`config.mk`:
```
export PLATFORM = asap7
export DESIGN_NAME = decrypt_flat
export DESIGN_NICKNAME = d
export VERILOG_FILES = /design/src/rtl/enclave_pkg.sv /design/src/rtl/decrypt_if.sv /design/src/rtl/decrypt_mac.sv /design/src/rtl/decrypt.sv /design/src/flat_wrapper.sv
export SDC_FILE = /design/constraint.sdc
export NUM_CORES = 1
export LEC_CHECK = 0
export BUFFER_PORTS_ARGS = -buffer_cell BUFx2_ASAP7_75t_R
export CAP_MARGIN = 20
export CORE_ASPECT_RATIO = 1.5
export CORE_UTILIZATION = 25
export CORNER = WC
export DETAILED_ROUTE_END_ITERATION = 16
export GPL_TIMING_DRIVEN = 0
export SLEW_MARGIN = 10
export SYNTH_ARGS = -nofsm -noshare
export SYNTH_HDL_FRONTEND = slang
export SYNTH_SLANG_ARGS = --single-unit
export TNS_END_PERCENT = 10
```
`constraint.sdc`:
```
# times in ps, capacitances in fF
create_clock -name clk -period 1430 [get_ports clk]
set_clock_uncertainty 20 [all_clocks]
set_input_delay 214.5 -clock clk [delete_from_list [all_inputs] [get_ports clk]]
set_output_delay 214.5 -clock clk [all_outputs]
set_load 10 [all_outputs]
```
`src/rtl/enclave_pkg.sv`:
```
// Shared enclave datapath definitions: default LWE parameters, FSM state type
// and the decode shift helper used by the decryption path.
package enclave_pkg;

  localparam int PLAINTEXT_MODULUS  = 64;
  localparam int PLAINTEXT_WIDTH    = 6;
  localparam int CIPHERTEXT_MODULUS = 1024;
  localparam int CIPHERTEXT_WIDTH   = 10;
  localparam int DIMENSION          = 10;

  typedef enum logic {
    ACCUM = 1'b0,
    OUT   = 1'b1
  } dec_state_e;

  function automatic int decode_shift(input int cw, input int pw);
    return cw - pw;
  endfunction

endpackage

```
`src/rtl/decrypt_if.sv`:
```
// Ciphertext-in / plaintext-out stream bundle for the decryption unit.
interface decrypt_if
  import enclave_pkg::*;
#(
  parameter int CW = CIPHERTEXT_WIDTH,
  parameter int PW = PLAINTEXT_WIDTH
) ();

  logic          ct_valid;
  logic          ct_ready;
  logic [CW-1:0] ct_elem;
  logic [CW-1:0] sk_elem;
  logic          pt_valid;
  logic          pt_ready;
  logic [PW-1:0] plaintext;

  // master drives ciphertext and consumes plaintext; slave is the decrypt unit
  modport master (
    output ct_valid, ct_elem, sk_elem, pt_ready,
    input  ct_ready, pt_valid, plaintext
  );

  modport slave (
    input  ct_valid, ct_elem, sk_elem, pt_ready,
    output ct_ready, pt_valid, plaintext
  );

endinterface

```
`src/rtl/decrypt_mac.sv`:
```
// Combinational modular multiply-accumulate: sum = (acc + a*b) mod 2^CW.
module decrypt_mac
  import enclave_pkg::*;
#(
  parameter int CW = CIPHERTEXT_WIDTH
) (
  input  logic [CW-1:0] acc,
  input  logic [CW-1:0] a,
  input  logic [CW-1:0] b,
  output logic [CW-1:0] sum
);

  logic [2*CW-1:0] prod;

  // only the low CW bits of the product survive the mod 2^CW reduction
  assign prod = a * b;
  assign sum  = acc + prod[CW-1:0];

endmodule

```
`src/rtl/decrypt.sv`:
```
// Streaming LWE decryption: accumulates <ct, sk> mod q and decodes the top bits.
// Define DECRYPT_ROUND_EN for round-to-nearest decode; default is truncation.
module decrypt
  import enclave_pkg::*;
#(
  parameter int PLAINTEXT_MODULUS  = enclave_pkg::PLAINTEXT_MODULUS,
  parameter int PLAINTEXT_WIDTH    = $clog2(PLAINTEXT_MODULUS),
  parameter int CIPHERTEXT_MODULUS = enclave_pkg::CIPHERTEXT_MODULUS,
  parameter int CIPHERTEXT_WIDTH   = $clog2(CIPHERTEXT_MODULUS),
  parameter int DIMENSION          = enclave_pkg::DIMENSION
) (
  input  logic      clk,
  input  logic      rst_n,
  decrypt_if.slave  bus
);

  localparam int CW    = CIPHERTEXT_WIDTH;
  localparam int PW    = PLAINTEXT_WIDTH;
  localparam int S     = decode_shift(CW, PW);
  localparam int IDX_W = $clog2(DIMENSION + 1);

  localparam logic [IDX_W-1:0] LAST_IDX   = IDX_W'(DIMENSION);
  localparam logic [CW-1:0]    ROUND_BIAS = CW'(1) << (S - 1);

  dec_state_e       state_q, state_d;
  logic [IDX_W-1:0] idx_q, idx_d;
  logic [CW-1:0]    acc_q, acc_d;
  logic [PW-1:0]    pt_q, pt_d;
  logic [CW-1:0]    mac_sum;
  logic [CW-1:0]    dec_val;

  decrypt_mac #(.CW(CW)) u_mac (
    .acc (acc_q),
    .a   (bus.ct_elem),
    .b   (bus.sk_elem),
    .sum (mac_sum)
  );

`ifdef DECRYPT_ROUND_EN
  // adding half an output step wraps values just below q back to zero
  assign dec_val = mac_sum + ROUND_BIAS;
`else
  assign dec_val = mac_sum;
`endif

  always_comb begin
    state_d = state_q;
    idx_d   = idx_q;
    acc_d   = acc_q;
    pt_d    = pt_q;
    unique case (state_q)
      ACCUM: begin
        if (bus.ct_valid) begin
          acc_d = mac_sum;
          idx_d = idx_q + IDX_W'(1);
          if (idx_q == LAST_IDX) begin
            pt_d    = dec_val[CW-1:S];
            idx_d   = '0;
            acc_d   = '0;
            state_d = OUT;
          end
        end
      end
      OUT: begin
        if (bus.pt_ready) state_d = ACCUM;
      end
      default: state_d = ACCUM;
    endcase
  end

  always_ff @(posedge clk or negedge rst_n) begin
    if (!rst_n) begin
      state_q <= ACCUM;
      idx_q   <= '0;
      acc_q   <= '0;
      pt_q    <= '0;
    end else begin
      state_q <= state_d;
      idx_q   <= idx_d;
      acc_q   <= acc_d;
      pt_q    <= pt_d;
    end
  end

  assign bus.ct_ready  = (state_q == ACCUM);
  assign bus.pt_valid  = (state_q == OUT);
  assign bus.plaintext = pt_q;

endmodule

```
`src/flat_wrapper.sv`:
```
// flat-port wrapper written by rule: the top's interface ports become plain ports
module decrypt_flat import enclave_pkg::*;
#(
  parameter int PLAINTEXT_MODULUS  = enclave_pkg::PLAINTEXT_MODULUS,
  parameter int PLAINTEXT_WIDTH    = $clog2(PLAINTEXT_MODULUS),
  parameter int CIPHERTEXT_MODULUS = enclave_pkg::CIPHERTEXT_MODULUS,
  parameter int CIPHERTEXT_WIDTH   = $clog2(CIPHERTEXT_MODULUS),
  parameter int DIMENSION          = enclave_pkg::DIMENSION
)
  (clk, rst_n, bus_ct_valid, bus_ct_elem, bus_sk_elem, bus_pt_ready, bus_ct_ready, bus_pt_valid, bus_plaintext);
  decrypt_if #(.CW((10)), .PW((6))) bus_i ();
  input  logic clk;
  input  logic rst_n;
  input wire logic [$bits(bus_i.ct_valid)-1:0] bus_ct_valid;
  input wire logic [$bits(bus_i.ct_elem)-1:0] bus_ct_elem;
  input wire logic [$bits(bus_i.sk_elem)-1:0] bus_sk_elem;
  input wire logic [$bits(bus_i.pt_ready)-1:0] bus_pt_ready;
  output wire logic [$bits(bus_i.ct_ready)-1:0] bus_ct_ready;
  output wire logic [$bits(bus_i.pt_valid)-1:0] bus_pt_valid;
  output wire logic [$bits(bus_i.plaintext)-1:0] bus_plaintext;
  assign bus_i.ct_valid = bus_ct_valid;
  assign bus_i.ct_elem = bus_ct_elem;
  assign bus_i.sk_elem = bus_sk_elem;
  assign bus_i.pt_ready = bus_pt_ready;
  assign bus_ct_ready = bus_i.ct_ready;
  assign bus_pt_valid = bus_i.pt_valid;
  assign bus_plaintext = bus_i.plaintext;
  decrypt #(.PLAINTEXT_MODULUS(PLAINTEXT_MODULUS), .PLAINTEXT_WIDTH(PLAINTEXT_WIDTH), .CIPHERTEXT_MODULUS(CIPHERTEXT_MODULUS), .CIPHERTEXT_WIDTH(CIPHERTEXT_WIDTH), .DIMENSION(DIMENSION)) u_core (.clk(clk), .rst_n(rst_n), .bus(bus_i));
endmodule
```
==> results.toml, run 1 <==
[synth]
synth_top_area_share_pct = 19.65
synth.most_common_cell = "AND2x2"
synth_area_leaders = "DFFASRHQNx1, FAx1, AND2x2"
synthSimpleGateAreaFrac_pct = 26.89
synth-seq-area-share_pct = 19.65
synth_comb_area_leader = "simple AND/OR/NAND/NOR gates"
synth-compound-area-share_pct = 8.315
ys_top_cells_by_count = "AND2x2, INVx1, FAx1, NAND2x1, DFFASRHQNx1"
syn-instance-count = 306
ys_ff_latch = 21
synthArstFlopShare_pct = 100.0
synth_area_leader_cell = "DFFASRHQNx1"
ys_warn_count = 1
yosys.area_share.adder_pct = 17.21
syn_area_per_cell_um2 = 0.1324
netlist_area_um2 = 40.50
synth_cell_types = 37
ys.flop_type = "DFFASRHQNx1"
synth_xor_area_share_pct = 20.52

[sta]
slew_violations = 0
tns_ps = 0
slew-limit-headroom_pct = 15.43
grt_setup_unrepaired = "no"
worstMarginPinSlew_ps = 270.6
hold_violations = 0
report.final.setup_viol = 0
period_minus_slack_ps = 1173
period_share_pct = 82.01
fmax_ghz = 0.8527
holdWs_ps = 74.11

[cts]
postCtsHoldBufs = 0
cts.sinks = 21
path_clk_slew_ps = 34
clock_latency_ps = 75
cts_buffer_depth = 2
cts-root-buf = "BUFx4"
postCtsSetupRepairBufs = 0
htreeDepth = 1
cts-buffers-inserted = 3
cts_resized = 0
cts_tree = "built"

[pwr]
netSwitchingFraction_pct = 47.09
p_int_w = 0.0001095
power_leakage_nw = 433.0
p_per_area_nw_per_um2 = 4399
power.total_w = 0.0002079
switchingPower_w = 0.00009789
pwr-share-clk_pct = 4.6
irDropWorstVdd_uv = 2428
pwr-share-comb_pct = 80.8
pwr-share-seq_pct = 14.6

[critical_path]
cp_num_buf_inv = 4
start_kind = "input port"
required_ps = 1458
worst-path-max-fanout = 8
end_kind = "flip-flop"
crit_path_frequent_cell = "FAx1"
cpPeakStageDelay_ps = 230
path_class = "in -> reg"
path_cells = "BUFx2 > AND2x2 > FAx1 > INVx1 > NAND2x1 > FAx1 > INVx1 > FAx1 > FAx1 > AO21x1 > OR3x1 > AND4x1 > INVx1 > AO22x2 > AND2x2 > OR3x1 > AND4x1"
cp_slowest_cell = "FAx1"
crit_arrival_ps = 1201
path_delay_family = "adder cells"

[layout]
finalNetCount = 412
design_area_um2 = 47.25
utilization_pct = 29.77
drive_above_1_share_pct = 42.46
diodes = 0
syn_to_final_growth_pct = 16.67

[placement]
io_buffer_count = 28
place_area_um2 = 46.74
hpwl_um = 645.3
place.gp.congestion = 0.5400

[hold_path]
hold_class = "reg -> reg"

[global_routing]
grt_max_degree = 22
grt_pass1_wl_mm = 1.275
first_global_vias = 2590
grt_usage_pct = 4.481
gr-total-overflow = 0

[detailed_routing]
wire_per_inst_um = 1.631
dr.pass1.iters = 4
drc = 0
finalWirelength_um = 770
via_per_inst = 5.409
drt-initial-drc-count = 41
via_count = 2553
ant_nets = 0

[floorplan]
initial_core_util_pct = 25.52
coreArea_um2 = 158.7
die_height_um = 17.59
row_count = 57
design.die.area_um2 = 218.0
io_pins = 32
die_x_um = 12.39

[run_status]
status = "finished, final reports clean"

[job]
cap_violations = 0
## cell type report
type | instances | area (µm²)
fill | 746 | 111.5
multi-input combinational | 234 | 29.54
sequential | 21 | 7.961
tap | 114 | 3.324
timing repair buffer | 28 | 2.041
inverter | 39 | 1.706
buffer | 11 | 1.254
tie | 21 | 0.9185
clock buffer | 4 | 0.5103
## sequential cells by signal (all words and copies together) (netlist names)
signal / flops
u_core.acc_q: 10
u_core.bus.pt_valid: 1
u_core.idx_q: 4
u_core.bus.plaintext: 6
## power groups by stage
stage                     clock network, W  registers, W  logic, W
after floorplan                          0     0.0000305  0.000149
after global placement                   0     0.0000308  0.000166
after detailed placement                 0     0.0000309  0.000168
after CTS                       0.00000971     0.0000305  0.000169
after global routing             0.0000102     0.0000309  0.000176
final                           0.00000948     0.0000304  0.000168
## worst paths after layout
kind,from,endpoint,slack [ps],depth (start not counted)
max,bus_ct_elem[2],u_core.bus.plaintext[5],257,17
min,u_core.idx_q[3],u_core.idx_q[3],74,1
max reg2reg,u_core.acc_q[6],u_core.bus.plaintext[5],521,12
min reg2reg,u_core.idx_q[3],u_core.idx_q[3],74,1
max in group asynchronous,rst_n,u_core.acc_q[7],1219,1
min in group asynchronous,rst_n,u_core.bus.plaintext[3],135,1
## metrics by stage
stage | setup WS (ps) | cells
6_report | 257.3 | 472
4_1_cts | 254.3 | 472
3_5_place_dp | 175.2 | 468
3_3_place_gp | 178.5 | 468
5_1_grt | 209.9 | 472
2_1_floorplan | 278.1 | 326
## per-layer routing
layer / track usage (%) / routed length (µm) / share of wire [%]
M2: 9.867 / 282 / 37
M3: 9.739 / 412 / 54
M4: 0.9495 / 49 / 6.4
M5: 1.109 / 26 / 3.4
M6: 0 / 0 / 0
M7: 0 / 0 / 0
## cells by family (layout without fill, tap and decap cells)
logic type / count (synthesis) / after routing
simple gates: 117 / 117
buf+inv: 50 / 82
xor+xnor: 50 / 50
compound gates: 30 / 30
flops: 21 / 21
fa+ha+maj: 37 / 37
other cells: 1 / 21
## cells in the final DEF, fill, tap and decap left out, types with 3 or more instances in the layout
| cell type | synthesis | layout |
|---|---|---|
| FAx1 | 29 | 29 |
| AND2x2 | 45 | 45 |
| XOR2x2 | 10 | 10 |
| OAI21x1 | 5 | 5 |
| NAND2x1 | 28 | 28 |
| DFFASRHQNx1 | 21 | 21 |
| TIEHIx1 | 1 | 21 |
| AND4x1 | 3 | 3 |
| INVx1 | 39 | 39 |
| BUFx4 | 0 | 3 |
| NOR2x1 | 4 | 4 |
| BUFx6f | 6 | 6 |
| AND3x1 | 10 | 10 |
| XNOR2x1 | 18 | 18 |
| OA21x2 | 6 | 6 |
| OR2x2 | 7 | 7 |
| AO21x1 | 8 | 8 |
| AND2x4 | 4 | 4 |
| BUFx2 | 4 | 32 |
| OR3x1 | 7 | 7 |
| MAJx2 | 8 | 8 |
| OA211x2 | 3 | 3 |
| XNOR2x2 | 20 | 20 |
No activity file was read; power rests on OpenSTA's default activity.
==> run 2, diff against run 1 <==
==> constraint.sdc (replaced) <==
# times in ps, capacitances in fF
create_clock -name clk -period 960 [get_ports clk]
set_clock_uncertainty 20 [all_clocks]
set_input_delay 144 -clock clk [delete_from_list [all_inputs] [get_ports clk]]
set_output_delay 144 -clock clk [all_outputs]
set_load 10 [all_outputs]
==> results.toml, run 2 (synthesized netlist as in run 1, its figures left out) <==
[global_routing]
grt_max_degree = 22
gr-total-overflow = 0
grt_pass1_wl_mm = 1.334
first_global_vias = 2764
grt_usage_pct = 4.757

[critical_path]
worst-path-max-fanout = 6
end_kind = "flip-flop"
crit_arrival_ps = 1028
required_ps = 987
start_kind = "input port"
path_class = "in -> reg"

[run_status]
violations = "setup timing"
status = "finished with violations"

[sta]
setup_ws_ps = -40.62
worstMarginPinSlew_ps = 145.1
period_minus_slack_ps = 1001
period_share_pct = 104.2
report.final.setup_viol = 7
slew-limit-headroom_pct = 54.66
hold_violations = 0
slew_violations = 0
grt_setup_unrepaired = "yes"
fmax_ghz = 0.9994

[placement]
io_buffer_count = 28
hpwl_um = 666.5
place.gp.congestion = 0.5241
place_inst = 468
pre_cts_ws_ps = -215.4

[detailed_routing]
via_count = 2595
ant_nets = 0
drc = 0
dr.pass1.iters = 4
via_per_inst = 5.329
wire_per_inst_um = 1.680
finalWirelength_um = 818
drt-initial-drc-count = 32

[cts]
path_clk_slew_ps = 34
cts-root-buf = "BUFx4"
cts-buffers-inserted = 3
postCtsHoldBufs = 0
cts_tree = "built"
htreeDepth = 1
cts.sinks = 21
cts_buffer_depth = 2
clock_latency_ps = 75

[floorplan]
die_height_um = 17.59
design.die.area_um2 = 218.0
initial_core_util_pct = 25.52
die_x_um = 12.39
coreArea_um2 = 158.7
row_count = 57
io_pins = 32

[layout]
diodes = 0
syn_to_final_growth_pct = 23.43
finalNetCount = 427
finalNonFillerCells = 487
largest_register = "u_core.acc_q"
final_common_cell = "AND2x2"
utilization_pct = 31.50
largest_reg_flops = 10
final_cell_mix = "AND2x2, INVx1, BUFx2"
drive_above_1_share_pct = 45.58

[hold_path]
hold_class = "in -> reg"

[pwr]
irDropWorstVdd_uv = 2495
p_per_area_nw_per_um2 = 6477
power_leakage_nw = 486.3
power.total_w = 0.0003238

[job]
cap_violations = 0
[run 2: where the power goes]
group | leakage, nW | internal (W) | switching [W]
Clock | 5.89 | 0.00000521 | 0.00000607
Sequential | 51.8 | 0.0000359 | 0.00000949
Combinational | 429 | 0.000131 | 0.000136
Total | 486 | 0.000172 | 0.000151
[run 2: metal layers]
metal / up-vias / GRT usage, % / routed length, µm
M1: 973 / - / -
M2: 1518 / 9.619 / 287
M3: 86 / 11.10 / 458
M4: 18 / 0.7447 / 41
M5: 0 / 1.353 / 31
M6: 0 / 0 / 0
M7: - / 0 / 0
[run 2: layout make-up]
class / instances / area, µm²
multi-input combinational: 234 / 30.01
timing repair buffer: 43 / 4.184
fill: 764 / 108.7
sequential: 21 / 7.961
buffer: 11 / 1.516
clock buffer: 4 / 0.3791
inverter: 39 / 1.706
tap: 114 / 3.324
tie: 21 / 0.9185
[run 2: path summary, 6_finish.rpt]
kind                                  from                 endpoint  slack [ps]  cells after the start
setup / recovery            bus_ct_elem[6]          u_core.acc_q[9]         -41                     14
hold / removal                bus_pt_ready      u_core.bus.pt_valid          56                      2
setup reg to reg           u_core.acc_q[7]  u_core.bus.plaintext[5]         150                     13
hold reg to reg            u_core.idx_q[3]          u_core.idx_q[3]          73                      1
max in group asynchronous            rst_n          u_core.acc_q[6]         822                      1
min in group asynchronous            rst_n          u_core.idx_q[3]          64                      1
[run 2: metrics by stage]
| stage | hold slack, ps | setup TNS [ps] | cell area (µm²) |
|---|---|---|---|
| 6_report | 55.69 | -105.4 | 49.99 |
| 3_3_place_gp | 72.45 | -1327 | 47.27 |
| 3_5_place_dp | 73.41 | -1460 | 47.27 |
| 2_1_floorplan | 68.81 | -365.2 | 41.90 |
| 5_1_grt | 54.31 | -382.2 | 49.99 |
| 4_1_cts | 54.62 | -166.7 | 49.97 |
[run 2: critical path, cell delays in order]
cell and delay, ps:
BUFx12f 20, NAND2x2 18, FAx1 95, FAx1 112, FAx1 113, FAx1 112
FAx1 54, XNOR2x2 69, XNOR2x2 46, XNOR2x2 56, XNOR2x1 35, XNOR2x1 51
AND5x1 73, OR4x2 27
[run 2: repair_timing]
item | CTS | global route
gates resized for setup | 19 | 1
endpoints found under the setup margin | 9 | 10
setup buffers | 15 | 0
pin swaps | 21 | 9
